[config.mk]
export PLATFORM = asap7
export DESIGN_NAME = hazard_ctrl
export DESIGN_NICKNAME = d
export VERILOG_FILES = /design/src/rtl/hazard_ctrl.sv
export SDC_FILE = /design/constraint.sdc
export NUM_CORES = 1
export LEC_CHECK = 0
export ABC_CLOCK_PERIOD_IN_PS = 190
export BUFFER_PORTS_ARGS = -buffer_cell BUFx4_ASAP7_75t_R
export CORE_AREA = 3 3 10.9 11.1
export CORNER = BC
export CTS_CLUSTER_DIAMETER = 40
export CTS_CLUSTER_SIZE = 16
export DETAILED_ROUTE_END_ITERATION = 16
export DIE_AREA = 0 0 13.9 14.1
export PLACE_DENSITY = 0.75
export REMOVE_ABC_BUFFERS = 1
export SKIP_LAST_GASP = 1
export SLEW_MARGIN = 20
export SYNTH_ARGS = -nofsm -noshare
export SYNTH_HDL_FRONTEND = slang
export SYNTH_SLANG_ARGS = --single-unit
export TNS_END_PERCENT = 30
[constraint.sdc]
# times in ps, capacitances in fF
create_clock -name clk -period 190 [get_ports clk]
set_input_delay 28.5 -clock clk [delete_from_list [all_inputs] [get_ports clk]]
set_output_delay 28.5 -clock clk [all_outputs]
set_load 0.5 [all_outputs]
[src/rtl/hazard_ctrl.sv]
// hazard_ctrl: central hazard unit for the 5-stage pipeline.
// Carries the E-stage write tags through M and W, then compares them with the
// D- and E-stage source registers. From that it drives the stall, the E bubble
// and the forwarding selects. It also tracks how long the multi-cycle
// mult/div unit stays busy.
module hazard_ctrl #(
  parameter int unsigned MD_LAT = 5
) (
  input  logic       clk,
  input  logic       rst,
  input  logic [4:0] ra1D,
  input  logic [4:0] ra2D,
  input  logic [1:0] tuse1D,
  input  logic [1:0] tuse2D,
  input  logic       md_use_D,
  input  logic [4:0] ra1E,
  input  logic [4:0] ra2E,
  input  logic [4:0] waE,
  input  logic [1:0] resE,
  input  logic       start_E,
  output logic       stall,
  output logic       Eclr,
  output logic [1:0] fwd1D,
  output logic [1:0] fwd2D,
  output logic [1:0] fwd1E,
  output logic [1:0] fwd2E,
  output logic       fwd2M,
  output logic       md_busy
);

  localparam logic [1:0] RES_NW  = 2'd0;
  localparam logic [1:0] RES_ALU = 2'd1;
  localparam logic [1:0] RES_DM  = 2'd2;
  localparam logic [1:0] RES_PC  = 2'd3;
  localparam logic [1:0] TUSE_NONE = 2'd3;
  localparam logic [3:0] MD_LOAD = 4'(MD_LAT);

  logic [4:0] wa_m, ra2_m, wa_w;
  logic [1:0] res_m, res_w;
  logic [3:0] md_cnt;

  logic       live_e, live_m, live_w;
  logic       src_e, src_m;
  logic [1:0] tnew_e, tnew_m;
  logic       stall_rs, stall_rt, stall_md;

  // Cycles until the producer's result exists, by stage and result class.
  function automatic logic [1:0] calc_tnew_e(input logic [1:0] res);
    case (res)
      RES_ALU: calc_tnew_e = 2'd1;
      RES_DM:  calc_tnew_e = 2'd2;
      default: calc_tnew_e = 2'd0;
    endcase
  endfunction

  function automatic logic [1:0] calc_tnew_m(input logic [1:0] res);
    calc_tnew_m = (res == RES_DM) ? 2'd1 : 2'd0;
  endfunction

  // A source stalls when its producer in E or M is too late for its Tuse.
  function automatic logic src_stall(input logic [4:0] ra, input logic [1:0] tuse,
                                     input logic [4:0] we, input logic le,
                                     input logic [1:0] te, input logic [4:0] wm,
                                     input logic lm, input logic [1:0] tm);
    src_stall = (ra != 5'd0) && (tuse != TUSE_NONE) &&
                ((le && (ra == we) && (tuse < te)) ||
                 (lm && (ra == wm) && (tuse < tm)));
  endfunction

  // The nearest stage that already holds the value wins: E, then M, then W.
  function automatic logic [1:0] sel_d(input logic [4:0] ra,
                                       input logic [4:0] we, input logic se,
                                       input logic [4:0] wm, input logic sm,
                                       input logic [4:0] ww, input logic sw);
    if (se && (ra == we))      sel_d = 2'd1;
    else if (sm && (ra == wm)) sel_d = 2'd2;
    else if (sw && (ra == ww)) sel_d = 2'd3;
    else                       sel_d = 2'd0;
  endfunction

  // Write tags advance one stage per clock; a stalled E receives a bubble upstream.
  always_ff @(posedge clk or posedge rst) begin
    if (rst) begin
      wa_m  <= 5'd0;
      res_m <= RES_NW;
      ra2_m <= 5'd0;
      wa_w  <= 5'd0;
      res_w <= RES_NW;
    end else begin
      wa_m  <= waE;
      res_m <= resE;
      ra2_m <= ra2E;
      wa_w  <= wa_m;
      res_w <= res_m;
    end
  end

  // Mult/div busy counter; a new start reloads it even while it is still counting.
  always_ff @(posedge clk or posedge rst) begin
    if (rst) begin
      md_cnt <= 4'd0;
    end else if (start_E) begin
      md_cnt <= MD_LOAD;
    end else if (md_cnt != 4'd0) begin
      md_cnt <= md_cnt - 4'd1;
    end
  end

  // Stage liveness, Tnew and hazard detection.
  always_comb begin
    live_e   = (waE  != 5'd0) && (resE  != RES_NW);
    live_m   = (wa_m != 5'd0) && (res_m != RES_NW);
    live_w   = (wa_w != 5'd0) && (res_w != RES_NW);
    src_e    = live_e && (resE == RES_PC);
    src_m    = live_m && ((res_m == RES_ALU) || (res_m == RES_PC));
    tnew_e   = calc_tnew_e(resE);
    tnew_m   = calc_tnew_m(res_m);
    stall_rs = src_stall(ra1D, tuse1D, waE, live_e, tnew_e, wa_m, live_m, tnew_m);
    stall_rt = src_stall(ra2D, tuse2D, waE, live_e, tnew_e, wa_m, live_m, tnew_m);
    stall_md = md_use_D && md_busy;
  end

  // Busy covers the start cycle itself as well as the counted cycles after it.
  always_comb begin
    md_busy = start_E || (md_cnt != 4'd0);
  end

  // Stall and forward outputs; reset forces them quiet without waiting for a clock.
  always_comb begin
    stall = 1'b0;
    fwd1D = 2'd0;
    fwd2D = 2'd0;
    fwd1E = 2'd0;
    fwd2E = 2'd0;
    fwd2M = 1'b0;
    if (!rst) begin
      stall = stall_rs || stall_rt || stall_md;
      fwd1D = sel_d(ra1D, waE, src_e, wa_m, src_m, wa_w, live_w);
      fwd2D = sel_d(ra2D, waE, src_e, wa_m, src_m, wa_w, live_w);
      fwd1E = sel_d(ra1E, 5'd0, 1'b0, wa_m, src_m, wa_w, live_w);
      fwd2E = sel_d(ra2E, 5'd0, 1'b0, wa_m, src_m, wa_w, live_w);
      fwd2M = (ra2_m != 5'd0) && (ra2_m == wa_w) && (res_w != RES_NW);
    end
    Eclr = stall;
  end

endmodule

==> results.toml, run 1 <==
[route]
first_pass_iters = 2
vias_per_cell = 5.70
drt-total-wl_um = 630
ant_nets = 0
num_vias = 1915
wire_per_inst_um = 1.88
drt_iter0_markers = 32
drc = 0

[grt]
grt_max_degree = 14
gr-usage-all-layers_pct = 3.98
overflow = 0
grt_pass1_wl_um = 991
grt_pass1_vias = 1945

[yosys]
yosysTopAreaCellShare_pct = 32.0
synth_seq_cells = 23
seq_area_frac_synth_pct = 32.0
async_flop_share_pct = 100
synth_area_sq_um = 27.3
syn_inst = 177
ys_top_cells_by_count = "XOR2x2 (29), DFFASRHQNx1 (23), XNOR2x2 (20)"
synth.avg_cell_area_sq_um = 0.154
synth_flop_cell = "DFFASRHQNx1"
synth_area_leaders = "DFFASRHQNx1 (32%), XOR2x2 (17%), XNOR2x2 (12%)"
synth_most_common_cell = "XOR2x2"
synthDistinctLibCells = 32
ys_warn_count = 1
yosysTopAreaCell = "DFFASRHQNx1"

[clocking]
htree_levels = 1
cts.clk_slew.worst_paths_ps = 31
clock_sinks = 23
cts_buffers = 3
clock-root-buffer = "BUFx2"
clockBufferDepth = 2
clk_latency_ps = 36
tritoncts = "done"

[power_and_ir_drop]
power_uw = 467
pwr_density_cell_mw_per_mm2 = 12500
peakVddDrop_v = 0.00353
p_leak_uw = 0.0235

[finish]
antenna_cells = 0
multi_input_area_sq_um = 16.5
nNetsFinal = 314
regArea_sq_um = 8.72
drive_gt1_share_pct = 56.1
layout.cells.non_filler = 336
area_growth_pct = 36.9
final_util_pct = 60.8
postLayoutCellArea_sq_um = 37.3
fillers = 321

[setup_path]
crit_type = "register to primary output"
crit_path_start_kind = "register"
required_ps = 162
path_max_fanout = 5
critPathCaptureType = "primary output"
arrival_ps = 226

[timing]
finalHoldViolCount = 0
finalWorstSetupSlack_ps = -64.5
fmax_ghz = 3.93
finalSetupViolCount = 11
slew_viol_final = 0
fin_crit_ps = 254
rsz0062_at_grt = "yes"
worst_pin_slew_ps = 63.8
slew_headroom_pct = 80.1
fin_crit_sh_pct = 134
finClkSkew_ps = 1.54

[placement]
place_ws_ps = -26.6
hpwl_um = 550
placed_cell_area_sq_um = 35.7
io_buffers = 46
place.gp.congestion = 0.541
placedCellCount = 319

[run_status]
status = "finished with violations"
violations = "negative setup slack"

[die]
die_h_um = 14.1
std_cell_rows = 29
die-area_sq_um = 196
die_w_um = 13.9
floorplan.initialDensity_pct = 44.4
coreArea_sq_um = 61.3
io_pins = 47

[worst_hold_path]
hp-class = "primary input to register"

[job]
maxCapViolations = 0
==> path summary, 6_finish.rpt <==
path	startpoint	endpoint	slack (ps)	depth (start not counted)
max	wa_m[3]	fwd1D[1]	-64	6
min	start_E	md_cnt[1]	3	2
max reg2reg	md_cnt[1]	md_cnt[2]	67	4
min reg2reg	res_m[1]	res_w[1]	37	1
max in group asynchronous	rst	ra2_m[0]	126	3
min in group asynchronous	rst	wa_w[0]	10	2
==> timing repair <==
item | 4_1_cts | 5_1_grt
gates resized for setup | 5 | 0
cloned | 0 | 0
hold buffers | 9 | 0
setup buffers | 2 | 2
pin swaps | 15 | 0
setup endpoints to repair | 11 | 11
hold endpoints to repair | 9 | 0
==> stage by stage <==
stage          hold WS [ps]  setup TNS [ps]
6_report               2.96            -655
5_1_grt                2.11            -715
4_1_cts                2.83            -655
3_5_place_dp           36.7            -198
3_3_place_gp           36.7            -190
2_1_floorplan          18.5           -28.0
==> critical path: stages (launching register included) <==
cell	delay, ps
DFFASRHQNx1	63
XNOR2x1	22
OR5x1	37
OR2x2	23
NAND2x1	8
AND3x2	22
BUFx6f	12
==> power by group <==
part	switching (uW)	leakage [uW]	internal, uW
Combinational	67.6	0.0204	121
Clock	58.1	0.000359	57.3
Sequential	10.6	0.00272	152
==> cells in the final DEF (no fill, tap or decap), types with 6 or more instances in the layout <==
cell / n
BUFx2: 12
BUFx3: 31
BUFx4: 43
DFFASRHQNx1: 23
INVx1: 15
NAND2x1: 10
NOR2x1: 6
OR3x1: 6
TIEHIx1: 23
XNOR2x2: 20
XOR2x2: 29
==> kinds of logic after synthesis <==
family,share of synthesized area [%]
AO/OA/AOI/OAI,7.01
XOR/XNOR,32.0
buffers and inverters,7.44
flip-flops,32.0
other,0.161
AND/OR/NAND/NOR,21.3
==> per-layer routing <==
layer	track usage [%]	routed length [um]	vias up
M7	0	0	-
M6	0	0	0
M5	2.79	68	2
M4	1.98	72	35
M3	7.39	279	92
M2	7.50	208	1026
M1	-	-	760
==> state kept, by name (all words and copies together) (netlist names) <==
| signal | cells |
|---|---|
| wa_m | 5 |
| ra2_m | 5 |
| wa_w | 5 |
| res_w | 2 |
| md_cnt | 4 |
| res_m | 2 |
==> cell type report <==
type	instances	share of cell area (%)
multi-input combinational	126	44.1
sequential	23	23.4
timing repair buffer	87	22.3
tap	58	4.53
tie	23	2.70
inverter	15	1.76
clock buffer	4	1.21
Note: power is estimated with default switching activity, not from simulation.
==> run 2: changes to the inputs <==
ABC_AREA = 1   (was default)
CORE_AREA = 3 3 11.4 11.6   (was 3 3 10.9 11.1)
DIE_AREA = 0 0 14.4 14.6   (was 0 0 13.9 14.1)
PLACE_DENSITY = 0.74   (was 0.75)
SLEW_MARGIN = default   (was 20)
==> results.toml, run 2 <==
[run_status]
status = "finished with violations"
violations = "negative setup slack"

[finish]
largestRegisters = "ra2_m x5, wa_m x5, wa_w x5"
final_common_cell = "BUFx4"
antenna_cells = 0
postLayoutCellArea_sq_um = 40.3
drive_gt1_share_pct = 55.6
nNetsFinal = 342
final_cell_mix = "BUFx4 (41), XOR2x2 (34), DFFASRHQNx1 (23), TIEHIx1 (23)"
area_growth_pct = 31.6
fillers = 367

[yosys]
synth_area_leaders = "DFFASRHQNx1 (28%), XOR2x2 (18%), XNOR2x2 (10%)"
seq_area_frac_synth_pct = 28.5
synth_most_common_cell = "XOR2x2"
synthDistinctLibCells = 30
synth_seq_cells = 23
yosysTopAreaCellShare_pct = 28.5
async_flop_share_pct = 100
ys_warn_count = 1
ys_top_cells_by_count = "XOR2x2 (34), DFFASRHQNx1 (23), NOR2x1 (22)"
syn_inst = 212
synth_area_sq_um = 30.6
synth.avg_cell_area_sq_um = 0.144
synth_flop_cell = "DFFASRHQNx1"
yosysTopAreaCell = "DFFASRHQNx1"

[setup_path]
regToRegSetupSlack_ps = 58
required_ps = 162
path_max_fanout = 5
crit_path_start_kind = "register"
arrival_ps = 212
crit_type = "register to primary output"
critPathCaptureType = "primary output"

[grt]
gr-usage-all-layers_pct = 3.79
grt_pass1_wl_um = 1010
grt_pass1_vias = 2090
overflow = 0
grt_max_degree = 14

[timing]
finalSetupViolCount = 11
slew_headroom_pct = 85.4
finClkSkew_ps = 1.47
fin_crit_sh_pct = 126
finalWorstSetupSlack_ps = -50.0
slew_viol_final = 0
worst_pin_slew_ps = 46.8
rsz0062_at_grt = "yes"
fmax_ghz = 4.17
finalSetupTns_ps = -489
fin_crit_ps = 240
finalHoldViolCount = 0

[route]
ant_nets = 0
wire_per_inst_um = 1.78
vias_per_cell = 5.58
num_vias = 2043
drt-total-wl_um = 652
drt_iter0_markers = 44
drc = 0
first_pass_iters = 2

[power_and_ir_drop]
peakVddDrop_v = 0.00535
pwr_density_cell_mw_per_mm2 = 12300
p_leak_uw = 0.0258

[clocking]
cts.clk_slew.worst_paths_ps = 31
htree_levels = 1
clock_sinks = 23
clockBufferDepth = 2
cts_buffers = 3
tritoncts = "done"
clock-root-buffer = "BUFx2"
clk_latency_ps = 37

[die]
coreArea_sq_um = 67.8
die_w_um = 14.4
std_cell_rows = 30
io_pins = 47
floorplan.initialDensity_pct = 45.1
die-area_sq_um = 210
die_h_um = 14.6

[placement]
hpwl_um = 585
placed_cell_area_sq_um = 38.5
io_buffers = 46
place.gp.congestion = 0.529
place_ws_ps = -7.55

[worst_hold_path]
hp-class = "primary input to register"

[job]
maxCapViolations = 0
==> run 2: cell count changes after synthesis, moves of 5 or more <==
cell / delta
XNOR2x1: -5
AND4x1: -5
NAND2x1: +11
XOR2x2: +5
NOR2x2: +5
NOR2x1: +16
AND3x1: +6
OR3x1: -6
==> run 2: logic make-up after synthesis <==
group	count (synthesis)	share of synthesized area (%)
simple gates	81	27.1
xor+xnor	54	28.3
buf+inv	33	8.19
flops	23	28.5
compound gates	20	7.77
other cells	1	0.143
==> run 2: where the power goes <==
part / leakage, uW / internal [uW] / switching (uW)
Combinational: 0.0227 / 129 / 89.7
Sequential: 0.00272 / 152 / 9.83
Clock: 0.000359 / 57.3 / 57.2
==> run 2: final cells by class <==
class / count / area, sq um / area share [%]
inverter: 21 / 0.977 / 2.43
timing repair buffer: 80 / 7.86 / 19.5
tie: 23 / 1.01 / 2.50
multi-input combinational: 155 / 19.5 / 48.4
clock buffer: 4 / 0.452 / 1.12
sequential: 23 / 8.72 / 21.7
tap: 60 / 1.75 / 4.34
==> run 2: repair_timing <==
action | CTS | global route
pin swaps | 14 | 2
setup endpoints to repair | 11 | 12
hold buffers | 12 | 0
hold endpoints to repair | 12 | 0
setup buffers | 2 | 0
resized for setup | 7 | 1
==> run 2: final timing paths <==
| kind | cells after the start | from | end |
|---|---|---|---|
| min in group asynchronous | 2 | rst | ra2_m[3] |
| max in group asynchronous | 3 | rst | wa_m[0] |
| min reg2reg | 1 | res_m[1] | res_w[1] |
| min | 2 | resE[1] | res_m[1] |
| max | 8 | wa_m[3] | fwd2D[1] |
| max reg2reg | 5 | md_cnt[0] | md_cnt[3] |
==> run 2: stage by stage <==
stage | cells | power [uW] | util (%) | hold WS (ps)
after floorplan | 222 | 308 | - | 18.5
after global placement | 348 | 374 | 56.7 | 33.8
after detailed placement | 348 | 376 | 56.7 | 35.2
after CTS | 366 | 497 | 59.3 | 5.72
after global routing | 366 | 510 | 59.4 | 3.33
final | 366 | 495 | 59.4 | 5.16
==> run 2: worst max-delay path, stage by stage (launching register included) <==
cell and delay (ps):
DFFASRHQNx1 50, BUFx6f 19, XNOR2x2 22, NOR2x1 15, NAND3x1 22, INVx2 9
NOR2x2 9, NOR2x2 8, BUFx4 18
==> run 2: metal layers <==
metal	track usage, %	wire (um)
M7	0	0
M6	0	0
M5	1.85	51
M4	2.11	80
M3	7.67	314
M2	6.87	206
==> run 3: changes to the inputs <==
CELL_PAD_IN_SITES_DETAIL_PLACEMENT = 2   (was default)
CELL_PAD_IN_SITES_GLOBAL_PLACEMENT = 2   (was default)
CORE_AREA = 3 3 12.6 12.8   (was 3 3 11.4 11.6)
DIE_AREA = 0 0 15.6 15.8   (was 0 0 14.4 14.6)
PLACE_DENSITY = 0.82   (was 0.74)
==> results.toml, run 3 (synthesis gave the netlist of run 2 again) <==
[power_and_ir_drop]
p_leak_uw = 0.0257
pwr_density_cell_mw_per_mm2 = 12400
peakVddDrop_v = 0.00298

[finish]
area_growth_pct = 31.9
layout.cells.non_filler = 374
nNetsFinal = 340
final_cell_mix = "BUFx4 (43), XOR2x2 (34), DFFASRHQNx1 (23), TIEHIx1 (23), NAND2x1 (21)"
antenna_cells = 0
largestRegisters = "ra2_m x5, wa_m x5, wa_w x5"
final_common_cell = "BUFx4"
drive_gt1_share_pct = 54.9

[setup_path]
crit_top_cell = "NOR2x2"
r2r_end = "md_cnt[3]"
required_ps = 162
regToRegSetupSlack_ps = 57
max_stage_delay_ps = 56
r2r_start = "md_cnt[0]"
cp_top_family = "flip-flops"
path_cells = "BUFx3 > XNOR2x2 > NOR2x2 > NAND3x2 > NOR2x2 > INVx2 > NAND2x1 > AOI21x1 > BUFx4f"
path_buf_inv = 3
worstSetupStartpoint = "wa_m[3]"
path_max_fanout = 3
rr_worst_depth = 5
crit_path_start_kind = "register"
cp_slowest_cell = "DFFASRHQNx1"
arrival_ps = 213
crit_type = "register to primary output"
critPathCaptureType = "primary output"

[clocking]
tritoncts = "done"
clock-root-buffer = "BUFx2"
clock_sinks = 23
clk_latency_ps = 38
cts.clk_slew.worst_paths_ps = 32
htree_levels = 1
cts_buffers = 3
clockBufferDepth = 2

[timing]
fmax_ghz = 4.14
finClkSkew_ps = 3.18
slew_headroom_pct = 85.5
rsz0062_at_grt = "yes"
fin_crit_ps = 242
fin_crit_sh_pct = 127
finalHoldViolCount = 0
fin_hold_ws_ps = 4.09
finalWorstSetupSlack_ps = -51.8
finalSetupViolCount = 12
worst_pin_slew_ps = 46.3
slew_viol_final = 0

[grt]
overflow = 0
grt_pass1_vias = 2233
grt_pass1_wl_um = 1180
grt_max_degree = 14
gr-usage-all-layers_pct = 3.86

[die]
floorplan.initialDensity_pct = 33.9
coreArea_sq_um = 90.3
std_cell_rows = 35
die-area_sq_um = 246
die_w_um = 15.6
die_h_um = 15.8
io_pins = 47

[run_status]
violations = "negative setup slack"
status = "finished with violations"

[worst_hold_path]
holdPathStages = 2
hp-class = "primary input to register"
worstHoldStart = "ra2E[0]"
hold_end = "ra2_m[0]"

[placement]
hpwl_um = 674
place_ws_ps = -12.4
place.gp.congestion = 0.512
io_buffers = 46
placedCellCount = 356

[route]
wire_per_inst_um = 2.05
drt-total-wl_um = 767
drc = 0
ant_nets = 0
vias_per_cell = 5.46
wl_m2_um = 248
wl_m4_um = 62
drt_iter0_markers = 24
wl_m3_um = 397
first_pass_iters = 2
num_vias = 2041

[job]
maxCapViolations = 0
==> run 3: cell count changes in the layout (fill, tap and decap cells not counted), sizes merged <==
| cell | previous run | this run |
|---|---|---|
| BUF | 84 | 82 |
==> run 3: report_power, final <==
group          total, uW  internal, uW  switching (uW)
clock network        119          57.5            62.0
registers            163           152            10.1
logic                219           128            91.0
total                501           338             163
==> run 3: stage by stage <==
stage	utilization [%]	power (uW)	setup TNS [ps]	instance area, sq um
2_1_floorplan	-	308	0	30.0
3_3_place_gp	42.8	375	-44.0	38.6
3_5_place_dp	42.8	379	-65.6	38.6
4_1_cts	44.4	500	-537	40.1
5_1_grt	44.7	517	-610	40.4
6_report	44.7	501	-518	40.4
==> run 3: how the worst max path moves through the flow <==
stage                          end  depth (start not counted)
after global routing      fwd1D[0]                          9
after floorplan           fwd1D[0]                          7
after CTS                 fwd1D[0]                          9
after global placement    fwd1D[0]                          9
after detailed placement  fwd1D[0]                          9
final                     fwd1D[0]                          9
==> run 3: repair_timing <==
item | in CTS | in global routing
pin swaps | 6 | 6
hold buffers | 11 | 0
resized for setup | 5 | 2
setup buffers | 0 | 3
endpoints found under the setup margin | 12 | 12
endpoints found under the hold margin | 11 | 0
==> run 3: worst reg2reg max path, stage by stage, from the launching register on <==
cell and delay, ps:
DFFASRHQNx1 48, BUFx3 18, AND2x2 18, AO21x1 18, OR2x2 17, INVx1 5
==> run 3: area by class of cell <==
| type | count | area [sq um] |
|---|---|---|
| multi-input cells | 155 | 19.4 |
| clock buffers | 4 | 0.452 |
| repair buffers | 78 | 7.73 |
| tie cells | 23 | 1.01 |
| fillers | 565 | 50.0 |
| inverters | 21 | 0.977 |
| flip-flops and latches | 23 | 8.72 |
| well taps | 70 | 2.04 |
==> run 3: routing by layer <==
layer	up-vias	track usage [%]	part of all wire, %
M1	811	-	-
M2	1120	6.31	32
M3	74	8.67	52
M4	36	1.61	8.1
M5	0	2.17	7.6
M6	0	0	0
M7	-	0	0
